`src/rtl/tdc_readout_pkg.sv`:
```
// Shared types and frame constants for the TDC readout scanner.
// The READOUT_CHECKSUM_EN macro appends an XOR checksum byte to every frame.
package tdc_readout_pkg;

    typedef enum logic [1:0] {
        ST_IDLE  = 2'd0,
        ST_START = 2'd1,
        ST_DATA  = 2'd2,
        ST_STOP  = 2'd3
    } tx_state_e;

    localparam logic [7:0]  FRAME_HDR = 8'hA5;
    localparam int unsigned CH_COUNT  = 4;
    localparam int unsigned CH_W      = 8 * CH_COUNT;
`ifdef READOUT_CHECKSUM_EN
    localparam int unsigned FRAME_BYTES = 6;
`else
    localparam int unsigned FRAME_BYTES = 5;
`endif

    // Byte at position idx of a frame built from the snapshot.
    function automatic logic [7:0] frame_byte(input logic [2:0] idx, input logic [CH_W-1:0] snap);
        logic [7:0] b;
        b = 8'h00;
        case (idx)
            3'd0:    b = FRAME_HDR;
            3'd1:    b = snap[7:0];
            3'd2:    b = snap[15:8];
            3'd3:    b = snap[23:16];
            3'd4:    b = snap[31:24];
`ifdef READOUT_CHECKSUM_EN
            3'd5:    b = FRAME_HDR ^ snap[7:0] ^ snap[15:8] ^ snap[23:16] ^ snap[31:24];
`endif
            default: b = 8'h00;
        endcase
        return b;
    endfunction

endpackage

```
`src/rtl/tdc_readout_scanner_uart_tx_byte.sv`:
```
// Single-byte UART transmitter: start bit, 8 data bits LSB first, stop bit.
// A load on the final stop-bit cycle chains the next byte with no idle gap.
module uart_tx_byte
    import tdc_readout_pkg::*;
#(
    parameter int unsigned CLKS_PER_BIT = 16
) (
    input  logic       clk,
    input  logic       rst_n,
    input  logic       load_i,
    input  logic [7:0] byte_in_i,
    output logic       tx_o,
    output logic       byte_done_c
);

    localparam int unsigned    CNT_W    = $clog2(CLKS_PER_BIT);
    localparam logic [CNT_W-1:0] CNT_LAST = CNT_W'(CLKS_PER_BIT - 1);

    tx_state_e        state_q, state_d;
    logic [CNT_W-1:0] cnt_q, cnt_d;
    logic [2:0]       bit_q, bit_d;
    logic [7:0]       shift_q, shift_d;
    logic             tx_q, tx_d;
    logic             tick_c;

    always_ff @(posedge clk) begin
        if (!rst_n) begin
            state_q <= ST_IDLE;
            cnt_q   <= '0;
            bit_q   <= 3'd0;
            shift_q <= 8'h00;
            tx_q    <= 1'b1;
        end else begin
            state_q <= state_d;
            cnt_q   <= cnt_d;
            bit_q   <= bit_d;
            shift_q <= shift_d;
            tx_q    <= tx_d;
        end
    end

    always_comb begin
        state_d     = state_q;
        cnt_d       = cnt_q;
        bit_d       = bit_q;
        shift_d     = shift_q;
        byte_done_c = 1'b0;
        tick_c      = (cnt_q == CNT_LAST);

        case (state_q)
            ST_IDLE: begin
                if (load_i) begin
                    state_d = ST_START;
                    cnt_d   = '0;
                    shift_d = byte_in_i;
                end
            end
            ST_START: begin
                cnt_d = tick_c ? '0 : cnt_q + CNT_W'(1);
                if (tick_c) begin
                    state_d = ST_DATA;
                    bit_d   = 3'd0;
                end
            end
            ST_DATA: begin
                cnt_d = tick_c ? '0 : cnt_q + CNT_W'(1);
                if (tick_c) begin
                    if (bit_q == 3'd7) begin
                        state_d = ST_STOP;
                    end else begin
                        bit_d   = bit_q + 3'd1;
                        shift_d = {1'b0, shift_q[7:1]};
                    end
                end
            end
            ST_STOP: begin
                cnt_d = tick_c ? '0 : cnt_q + CNT_W'(1);
                if (tick_c) begin
                    byte_done_c = 1'b1;
                    if (load_i) begin
                        state_d = ST_START;
                        shift_d = byte_in_i;
                    end else begin
                        state_d = ST_IDLE;
                    end
                end
            end
            default: state_d = ST_IDLE;
        endcase

        // Line level follows the state being entered so tx stays registered.
        case (state_d)
            ST_START: tx_d = 1'b0;
            ST_DATA:  tx_d = shift_d[0];
            default:  tx_d = 1'b1;
        endcase
    end

    assign tx_o = tx_q;

endmodule

```
`src/rtl/tdc_readout_scanner.sv`:
```
// Snapshots four synchronized channel bytes and sends them as a framed UART stream.
// Define READOUT_CHECKSUM_EN to append an XOR checksum byte to each frame.
module tdc_readout_scanner
    import tdc_readout_pkg::*;
#(
    parameter int unsigned CLKS_PER_BIT = 16
) (
    input  logic            clk,
    input  logic            rst_n,
    input  logic [CH_W-1:0] ch_data,
    input  logic            start,
    output logic            tx,
    output logic            busy,
    output logic            frame_done
);

    localparam logic [2:0] LAST_IDX = 3'(FRAME_BYTES - 1);

    logic [CH_W-1:0] ch_meta_q, ch_sync_q;
    logic [CH_W-1:0] snap_q, snap_d;
    logic            busy_q, busy_d;
    logic [2:0]      idx_q, idx_d;
    logic            frame_done_q, frame_done_d;
    logic            accept_c, load_c, byte_done_c;
    logic [7:0]      byte_sel_c;

    always_ff @(posedge clk) begin
        if (!rst_n) begin
            ch_meta_q    <= '0;
            ch_sync_q    <= '0;
            snap_q       <= '0;
            busy_q       <= 1'b0;
            idx_q        <= 3'd0;
            frame_done_q <= 1'b0;
        end else begin
            ch_meta_q    <= ch_data;
            ch_sync_q    <= ch_meta_q;
            snap_q       <= snap_d;
            busy_q       <= busy_d;
            idx_q        <= idx_d;
            frame_done_q <= frame_done_d;
        end
    end

    // Frame sequencing: accept, chain the next byte, or close the frame.
    always_comb begin
        snap_d       = snap_q;
        busy_d       = busy_q;
        idx_d        = idx_q;
        frame_done_d = 1'b0;
        load_c       = 1'b0;
        accept_c     = !busy_q && start;

        if (accept_c) begin
            snap_d = ch_sync_q;
            busy_d = 1'b1;
            idx_d  = 3'd0;
            load_c = 1'b1;
        end else if (busy_q && byte_done_c) begin
            if (idx_q == LAST_IDX) begin
                busy_d       = 1'b0;
                frame_done_d = 1'b1;
            end else begin
                idx_d  = idx_q + 3'd1;
                load_c = 1'b1;
            end
        end

        // Index 0 is the constant header, so the stale snapshot is harmless on accept.
        byte_sel_c = frame_byte(idx_d, snap_q);
    end

    uart_tx_byte #(
        .CLKS_PER_BIT (CLKS_PER_BIT)
    ) u_uart_tx_byte (
        .clk         (clk),
        .rst_n       (rst_n),
        .load_i      (load_c),
        .byte_in_i   (byte_sel_c),
        .tx_o        (tx),
        .byte_done_c (byte_done_c)
    );

    assign busy       = busy_q;
    assign frame_done = frame_done_q;

endmodule

```
`config.mk`:
```
export PLATFORM = asap7
export DESIGN_NAME = tdc_readout_scanner
export DESIGN_NICKNAME = d
export VERILOG_FILES = /design/src/rtl/tdc_readout_pkg.sv /design/src/rtl/tdc_readout_scanner_uart_tx_byte.sv /design/src/rtl/tdc_readout_scanner.sv
export SDC_FILE = /design/constraint.sdc
export NUM_CORES = 1
export LEC_CHECK = 0
export ABC_AREA = 0
export BUFFER_PORTS_ARGS = -buffer_cell BUFx3_ASAP7_75t_R
export CORE_MARGIN = 1
export CORE_UTILIZATION = 50
export CORNER = WC
export CTS_CLUSTER_SIZE = 30
export DETAILED_ROUTE_END_ITERATION = 8
export PLACE_DENSITY = 0.79
export SLEW_MARGIN = 5
export SYNTH_ARGS = -nofsm -noshare
export SYNTH_HDL_FRONTEND = slang
export SYNTH_SLANG_ARGS = --single-unit
```
`constraint.sdc`:
```
# times in ps, capacitances in fF
create_clock -name clk -period 563 [get_ports clk]
set_clock_uncertainty 10 [all_clocks]
set_input_delay 0 -clock clk [delete_from_list [all_inputs] [get_ports clk]]
set_output_delay 0 -clock clk [all_outputs]
set_load 2 [all_outputs]
```
* Word-level counts from Yosys, hierarchy flattened
Index checks and enable logic that the tools add are counted.
Cells by class: magnitude comparators 0, muxes and demuxes 33, eq/ne operators 17, add/sub/neg operators 3, multipliers 0, bitwise logic cells 2, reductions and logical operators 14, shift operators 0, divide/modulo/power cells 0
Operator list (count):
- case mux 8 bit (5 select lines) | 1
- 2-to-1 mux 8 bit | 4
- case mux 8 bit (3 select lines) | 1
- 2-to-1 mux 3 bit | 6
- 2-to-1 mux 1 bit | 10
- 2-to-1 mux 2 bit | 5
- == test 3 bit, second input constant | 3
- 2-to-1 mux 4 bit | 2
- case mux 2 bit (4 select lines) | 1
- case mux 4 bit (2 select lines) | 1
- AND reduction 4 bit | 2
- adder 3 x 1 -> 3 bit, second input constant | 2
- == test 2 bit, second input constant | 3
- == test 3 x 2 -> 1 bit, second input constant | 2
- inequality test 2 x 1 -> 1 bit, second input constant | 3
- case mux 3 bit (2 select lines) | 1
- nonzero test 2 bit | 3
- OR reduction 3 bit | 2
- adder 4 x 1 -> 4 bit, second input constant | 1
- == test 2 x 1 -> 1 bit, second input constant | 2
- == test 4 bit, second input constant | 1
- inequality test 2 bit, second input constant | 2
- == test 3 x 1 -> 1 bit, second input constant | 1
- zero test 3 bit | 1
- 7 further kinds | 9
Storage, ports and cells: output and inout bits 3, bits in latches 0, memory bits (read-only) 0, memories 0, logic and storage cells 81, register bits 119, RAM bits 0

* Logic depth before layout (Yosys ltp)
Gate-level depths: netlist of run 1.
depth in word-level cells 12, depth in mapped cells 10, mapped depth without buffers 6

* By module
Synthesis of run 1 repeated with hierarchy kept, for this count alone.
Second synthesis, totals: cell total of the unflattened synthesis 553, area, all modules 73.162 µm²
By module, submodules not included:
- tdc_readout_scanner | instances 1, cells each 424, area an instance 56.862 µm²
- uart_tx_byte | instances 1, cells each 129, area an instance 16.300 µm²

* Worst setup path after synthesis of run 1
OpenSTA, ideal clock, no wires.
path type reg-to-reg, start reg u_uart_tx_byte.cnt_q[0], end reg u_uart_tx_byte.shift_q[5], arrival time 492.9 ps, cell stages (with the launch flop) 9, library setup time 7.9 ps, path slack 52.1 ps, data required time 545.1 ps, path buffers 2, clock period less this slack 510.9 ps, cell sequence DFFHQNx1 OR5x1 BUFx3 OA211x2 AOI21x1 NOR2x1 AO32x1 OA211x2 BUFx6f
On the way: longest elaborated chain between the ends 11, elaborated cells on any way between the ends 20, those cells by class 7 x eq/ne; 10 x mux; 3 x reduce/logical
RTL lines:
- start, declared | line tdc_readout_scanner_uart_tx_byte.sv:20 | logic [CNT_W-1:0] cnt_q, cnt_d;
- start signal, assigned | line tdc_readout_scanner_uart_tx_byte.sv:35 | cnt_q <= cnt_d;
- == test 4 bit (*) | line tdc_readout_scanner_uart_tx_byte.sv:48 | tick_c = (cnt_q == CNT_LAST);
- 2-to-1 mux 1 bit | line tdc_readout_scanner_uart_tx_byte.sv:78 | if (tick_c) begin
- 2-to-1 mux 1 bit | line tdc_readout_scanner_uart_tx_byte.sv:50 | case (state_q)
- logical AND 1 bit | line tdc_readout_scanner.sv:59 | end else if (busy_q && byte_done_c) begin
- 2-to-1 mux 3 bit | line tdc_readout_scanner.sv:59
- 2-to-1 mux 3 bit | line tdc_readout_scanner.sv:54 | if (accept_c) begin
- == test 3 bit (tied with other cells) | line tdc_readout_pkg.sv:25 | case (idx)
- case mux 8 bit (5 select lines) | line tdc_readout_pkg.sv:25
- 2-to-1 mux 8 bit | line tdc_readout_scanner_uart_tx_byte.sv:52, tdc_readout_scanner_uart_tx_byte.sv:80
- 2-to-1 mux 8 bit | line tdc_readout_scanner_uart_tx_byte.sv:78
- case mux 8 bit (3 select lines) | line tdc_readout_scanner_uart_tx_byte.sv:50
- end signal, assigned | line tdc_readout_scanner_uart_tx_byte.sv:37 | shift_q <= shift_d;
- end, declared | line tdc_readout_scanner_uart_tx_byte.sv:22 | logic [7:0] shift_q, shift_d;
Mark *: on every way between the ends. The rest lies on a longest branch, timed or not. The select of a mux whose other input is x is not followed. A chain may end at the register's enable or synchronous reset.

* Final worst setup path of run 1
start reg u_uart_tx_byte.cnt_q[0], end reg u_uart_tx_byte.shift_q[2]
The elaborated chain is that of the path after synthesis.

==> results of run 1 <==
## worst reg2reg max path: cells and delay by family (launching register included)
family          cells  stage delay, ps
flops               1             107
compound gates      4             222
buf+inv             1              58
simple gates        2             124
## routing by layer
| metal | global-route usage | wire length (um) |
|---|---|---|
| M2 | 0.160 | 447 |
| M3 | 0.173 | 689 |
| M4 | 0.0282 | 92 |
| M5 | 0.0309 | 39 |
| M6 | 0 | 0 |
| M7 | 0 | 0 |
## registers in the layout (all words and copies together) (netlist names)
signal	cells
u_uart_tx_byte.tx_o	1
frame_done	1
ch_meta_q	32
u_uart_tx_byte.bit_q	3
u_uart_tx_byte.shift_q	8
u_uart_tx_byte.state_q	2
u_uart_tx_byte.cnt_q	4
busy	1
snap_q	32
ch_sync_q	32
idx_q	3
## how the worst min path moves through the flow
stage | slack [ps] | end | cells after the start
finish | 7 | ch_meta_q[13]$_SDFF_PN0_ | 6
global route | 3 | ch_meta_q[13]$_SDFF_PN0_ | 6
CTS | -29 | ch_meta_q[13]$_SDFF_PN0_ | 5
detailed placement | 23 | ch_meta_q[22]$_SDFF_PN0_ | 2
global placement | 23 | ch_meta_q[29]$_SDFF_PN0_ | 2
floorplan | -0.4 | ch_meta_q[0]$_SDFF_PN0_ | 1
## placed cells by master, fill, tap and decap left out, drive strengths merged
master  netlist  layout
AO32          4       4
DFFHQN      119     119
OA21         13      13
INV          69      76
AND2         37      37
BUF          66     235
NOR3          1       1
AOI221        1       1
OA31          1       1
AOI21        10      10
NAND2        40      40
AOI22         3       3
OR3           9       9
OAI22         1       1
AO211         2       2
AND4          6       6
OA211        47      47
AO21         18      18
NOR2         45      45
OAI21        11      11
AO222         2       2
OR5           1       1
OR2          11      11
AOI211        3       3
OR4           3       3
AND3          8       8
AND5          2       2
XNOR2         2       2
AO221         1       1
XOR2          1       1
## metrics by stage
step                setup WS, ps   util  total power (uW)  hold slack [ps]
global placement            58.7  0.515               266             23.3
finish                      30.9  0.639               502             7.15
floorplan                   52.1      -               263           -0.375
CTS                         38.8  0.620               499            -28.8
detailed placement          46.8  0.515               266             23.4
global route                19.5  0.639               515             3.06
## final cells by class
| cell class | instances | area [um2] | share of cell area |
|---|---|---|---|
| clock inverter | 7 | 0.612 | 0.00676 |
| sequential | 119 | 34.7 | 0.383 |
| multi-input combinational | 283 | 28.9 | 0.319 |
| tap | 88 | 2.57 | 0.0283 |
| timing repair buffer | 210 | 15.9 | 0.175 |
| clock buffer | 25 | 4.88 | 0.0539 |
| inverter | 69 | 3.03 | 0.0335 |
## power by group
part / switching (uW) / total (uW) / internal, uW
logic: 25.0 / 59.4 / 33.8
clock network: 81.3 / 226 / 144
registers: 6.88 / 217 / 210
## logic make-up (layout without fill, tap and decap cells)
group | after synthesis | count (layout) | share of synthesized area
simple gates | 163 | 163 | 0.203
buf+inv | 135 | 311 | 0.115
flops | 119 | 119 | 0.483
compound gates | 117 | 117 | 0.192
xor+xnor | 3 | 3 | 0.00670
==> results.toml, run 1 <==
[status]
outcome = "finished clean"

[pwr]
powerDensity_mw_per_mm2 = 5540
ir_worst_vdd_mv = 2.07
p_leak_uw = 1.11

[timing]
rsz0062_at_grt = "no"
fmax_mhz = 1880
setup_viol = 0
slew_violations = 0
worstMarginPinSlew_ps = 221
min_period_over_period = 0.945
finalCriticalPeriod_ps = 532
tns_ps = 0
finalHoldViolations = 0
slew_headroom = 0.308

[worst_setup_path]
path_cells = "OR4x1 -> BUFx2 -> OAI21x1 -> OA211x2 -> NOR2x1 -> AO32x1 -> OA211x2"
start_kind = "flop"
crit_top_cell = "OA211x2"
worstPathArrival_ps = 632
crit_family = "compound AO/OA/AOI/OAI gates"
cp.depth = 7
end_kind = "flop"
criticalPathCategory = "reg -> reg"
slowest_delay_ps = 107
crit_end = "u_uart_tx_byte.shift_q[2]$_SDFFE_PN0P_"
cp_slowest_cell = "DFFHQNx1"
cp_max_fo = 11
crit_start = "u_uart_tx_byte.cnt_q[0]$_SDFFE_PN0P_"
critPathBufInv = 1
rrSetupSlack_ps = 31
r2r_end = "u_uart_tx_byte.shift_q[2]$_SDFFE_PN0P_"
worstPathRequired_ps = 663
reg2reg_from = "u_uart_tx_byte.cnt_q[0]$_SDFFE_PN0P_"
r2r_cells = 7

[clock_tree]
clock-sinks = 119
clock_path_buffers = 2
clock_latency_ps = 123
cts_tree = "done"
htreeDepth = 4
post_cts_resize_count = 0
numCtsBuffers = 17
cts_root_buf = "BUFx4"
postCtsSetupBuffers = 0
cts_hold_buf = 128
cts.clk_slew.worst_paths_ps = 22

[routing]
firstDrtPassIters = 4
drtIter0Drc = 143
drc_errors = 0
vias = 4859
avgViaCountPerCell = 6.07
drt-total-wl_mm = 1.27
postRouteAntennaNets = 0
routedWlPerCell_um = 1.58

[synth]
synth.largest_area_cell = "DFFHQNx1"
ys_ff_latch = 119
ys_seq_area_frac = 0.483
yosysWarnings = 1
syn_inst = 537
syn_area_per_cell_um2 = 0.134
synth_ff_type = "DFFHQNx1"
yosys-top-cells-area = "DFFHQNx1 48%, OA211x2 7.6%, BUFx2 5.8%"
syn_area_um2 = 71.9
synth_fp_nets = 572
ys_types = 35
netlist.area_leader.share = 0.483
ys_async_sr_fraction = 0
synth_common_cells = "119 x DFFHQNx1, 69 x INVx1, 57 x BUFx2"
synth.most_common_cell = "DFFHQNx1"

[grt]
grt_pass1_vias = 4703
grt_util_all_layers = 0.0810
grt_max_degree = 51
grt_pass1_wl_mm = 2.03
grt_overflow = 0

[cells_and_area]
antenna_cells = 0
syn_to_final_growth_pct = 26.0
nNetsFinal = 735
fin_cells = 801
design_area_um2 = 90.6
layout-drive-gt1-share = 0.509
fillCellCount = 599

[placement]
place.gp.congestion = 0.622
numPortBuffers = 37
dpl.hpwl_um = 704
dpl_cell_area_um2 = 73.0
dp_cells = 604

[floorplanning]
initial_core_util = 0.507
die_area_um2 = 196
ios = 38
die_h_um = 14.0
core_um2 = 142
die_w_um = 14.0
std_cell_rows = 44

[min_path]
hp-start = "ch_data[13]"
min_path_type = "in -> reg"

[flow_run]
maxCapViolations = 0
Note: power is estimated with default switching activity, not from simulation.
==> run 2: changes to the inputs <==
--- a/config.mk
+++ b/config.mk
@@ -16,4 +16,6 @@
 export SLEW_MARGIN = 5
 export SYNTH_ARGS = -nofsm -noshare
 export SYNTH_HDL_FRONTEND = slang
+export SYNTH_HIERARCHICAL = 1
+export SYNTH_MINIMUM_KEEP_SIZE = 0
 export SYNTH_SLANG_ARGS = --single-unit
==> run 2 against run 1 <==
Net effect: the run now ends with negative setup slack unresolved; synthesized area grew 1.8%; global-route usage grew 0.77 points; hold slack lost 1.5 ps; critical endpoint is now u_uart_tx_byte/tx_o$_SDFF_PN1_.
==> results.toml, run 2 <==
[floorplanning]
ios = 38
std_cell_rows = 44
initial_core_util = 0.511
die_w_um = 14.1
die_area_um2 = 199
die_h_um = 14.1
core_um2 = 143

[timing]
finalHoldViolations = 0
worstMarginPinSlew_ps = 235
finalCriticalPeriod_ps = 633
slew_headroom = 0.267
rsz0062_at_grt = "yes"
min_period_over_period = 1.12
slew_violations = 0
setup_viol = 9
setup_ws_ps = -70.2
hold_ws_ps = 5.67
fmax_mhz = 1580

[grt]
grt_max_degree = 66
grt_util_all_layers = 0.0887
grt_pass1_wl_mm = 2.22
grt_overflow = 0
grt_pass1_vias = 4818

[worst_setup_path]
path_cells = "OR5x2 -> OR2x6 -> INVx5 -> BUFx2 -> BUFx2 -> AND4x1 -> AO21x2 -> NAND2x1 -> AO221x1 -> AND2x2 -> AO21x1 -> OA21x2 -> AO221x1 -> OA22x2"
worstPathArrival_ps = 737
end_kind = "flop"
r2r_end = "u_uart_tx_byte/tx_o$_SDFF_PN1_"
start_kind = "flop"
criticalPathCategory = "reg -> reg"
reg2reg_from = "u_uart_tx_byte/cnt_q[1]$_SDFFE_PN0P_"
critPathBufInv = 3
r2r_cells = 14
cp_slowest_cell = "OR5x2"
crit_family = "simple AND/OR/NAND/NOR gates"
cp_max_fo = 5
worstPathRequired_ps = 667
rrSetupSlack_ps = -70
slowest_delay_ps = 93

[pwr]
ir_worst_vdd_mv = 2.15
p_leak_uw = 1.23
powerDensity_mw_per_mm2 = 5560

[status]
outcome = "complete, but fails checks"
violations = "negative setup slack"

[synth]
synth_ff_type = "DFFHQNx1"
synth.largest_area_cell = "DFFHQNx1"
yosysWarnings = 33
syn_area_um2 = 73.2
ys_async_sr_fraction = 0
syn_area_per_cell_um2 = 0.132
ys_ff_latch = 119
netlist.area_leader.share = 0.474
ys_types = 43
synth_fp_nets = 588
synth_common_cells = "119 x DFFHQNx1, 78 x INVx1, 73 x AND2x2"
syn_inst = 553
yosys-top-cells-area = "DFFHQNx1 47%, AND2x2 8.7%, NAND2x1 7.5%"
synth.most_common_cell = "DFFHQNx1"
ys_seq_area_frac = 0.474

[cells_and_area]
final_common_cell = "BUFx2"
nNetsFinal = 774
antenna_cells = 0
syn_to_final_growth_pct = 29.2
fin_cells = 840
fillCellCount = 544
layout_common_cells = "193 x BUFx2, 119 x DFFHQNx1, 75 x INVx1, 73 x AND2x2, 61 x NAND2x1"
reg_top3 = "ch_meta_q: 32 flops, ch_sync_q: 32 flops, snap_q: 32 flops"
layout-drive-gt1-share = 0.568

[routing]
avgViaCountPerCell = 6.12
routedWlPerCell_um = 1.72
postRouteAntennaNets = 0
drt-total-wl_mm = 1.44
vias = 5141
drc_errors = 0
firstDrtPassIters = 6
drtIter0Drc = 140

[clock_tree]
cts.clk_slew.worst_paths_ps = 23
clock_latency_ps = 124
clock_path_buffers = 2
cts_root_buf = "BUFx4"
clock-sinks = 119
cts_tree = "done"
htreeDepth = 4
numCtsBuffers = 17

[min_path]
hold_depth = 6
hp-start = "ch_data[18]"
whs_endpoint = "ch_meta_q[18]$_SDFF_PN0_"
min_path_type = "in -> reg"

[flow_run]
maxCapViolations = 0

[placement]
dp_cells = 634
place.gp.congestion = 0.554
dpl.hpwl_um = 697
numPortBuffers = 37
run 2: cell families (layout without fill, tap and decap cells):
group | after synthesis | after routing | share of synthesized area
AO/OA/AOI/OAI | 97 | 97 | 0.159
XOR/XNOR | 1 | 1 | 0.00219
buffers and inverters | 152 | 351 | 0.134
flip-flops | 119 | 119 | 0.474
AND/OR/NAND/NOR | 184 | 184 | 0.231
run 2: worst reg2reg max path, stage by stage (launching register included):
cell	delay, ps
DFFHQNx1	82
OR5x2	93
OR2x6	47
INVx5	15
BUFx2	28
BUFx2	28
AND4x1	47
AO21x2	33
NAND2x1	16
AO221x1	43
AND2x2	31
AO21x1	34
OA21x2	26
AO221x1	51
OA22x2	42
run 2: through the flow:
step | setup WS (ps) | TNS (ps) | utilization | power, uW | area [um2]
after CTS | -60.5 | -421 | 0.641 | 520 | 91.6
after global placement | -43.2 | -245 | 0.525 | 257 | 75.1
final | -70.2 | -358 | 0.661 | 526 | 94.6
after floorplan | -105 | -636 | - | 256 | 73.5
after global routing | -80.0 | -448 | 0.661 | 537 | 94.6
after detailed placement | -52.4 | -343 | 0.525 | 257 | 75.1
run 2: layout make-up:
cell class | count | area [um2] | area share
flip-flops and latches | 119 | 34.7 | 0.367
multi-input cells | 282 | 28.9 | 0.305
repair buffers | 239 | 18.5 | 0.196
clock buffers | 27 | 5.80 | 0.0614
inverters | 80 | 3.63 | 0.0384
well taps | 88 | 2.57 | 0.0271
clock inverters | 5 | 0.437 | 0.00463
run 2: power by group:
group | internal [uW] | total, uW | switching (uW)
registers | 208 | 214 | 5.77
logic | 31.9 | 55.0 | 22.3
clock network | 173 | 257 | 84.0
run 2: worst max path at each step:
stage	end	depth (start not counted)	slack, ps	start
global route	u_uart_tx_byte/tx_o$_SDFF_PN1_	14	-80	u_uart_tx_byte/cnt_q[1]$_SDFFE_PN0P_
CTS	u_uart_tx_byte/tx_o$_SDFF_PN1_	13	-61	u_uart_tx_byte/cnt_q[2]$_SDFFE_PN0P_
floorplan	u_uart_tx_byte/tx_o$_SDFF_PN1_	15	-105	u_uart_tx_byte/cnt_q[0]$_SDFFE_PN0P_
detailed placement	u_uart_tx_byte/tx_o$_SDFF_PN1_	13	-52	u_uart_tx_byte/cnt_q[0]$_SDFFE_PN0P_
finish	u_uart_tx_byte/tx_o$_SDFF_PN1_	14	-70	u_uart_tx_byte/cnt_q[1]$_SDFFE_PN0P_
global placement	u_uart_tx_byte/tx_o$_SDFF_PN1_	13	-43	u_uart_tx_byte/cnt_q[0]$_SDFFE_PN0P_
run 2: what timing repair did:
item | CTS | global route
gates resized for setup | 3 | 14
setup buffers | 5 | 3
hold endpoints to repair | 60 | 16
pin swaps | 4 | 9
hold buffers | 135 | 31
setup endpoints to repair | 9 | 9
run 2: per-layer routing:
metal,wire length (um),GRT usage,vias up
M7,0,0,-
M3,816,0.199,258
M6,0,0,0
M4,88,0.0293,59
M1,-,-,2115
M2,481,0.166,2709
M5,56,0.0342,0
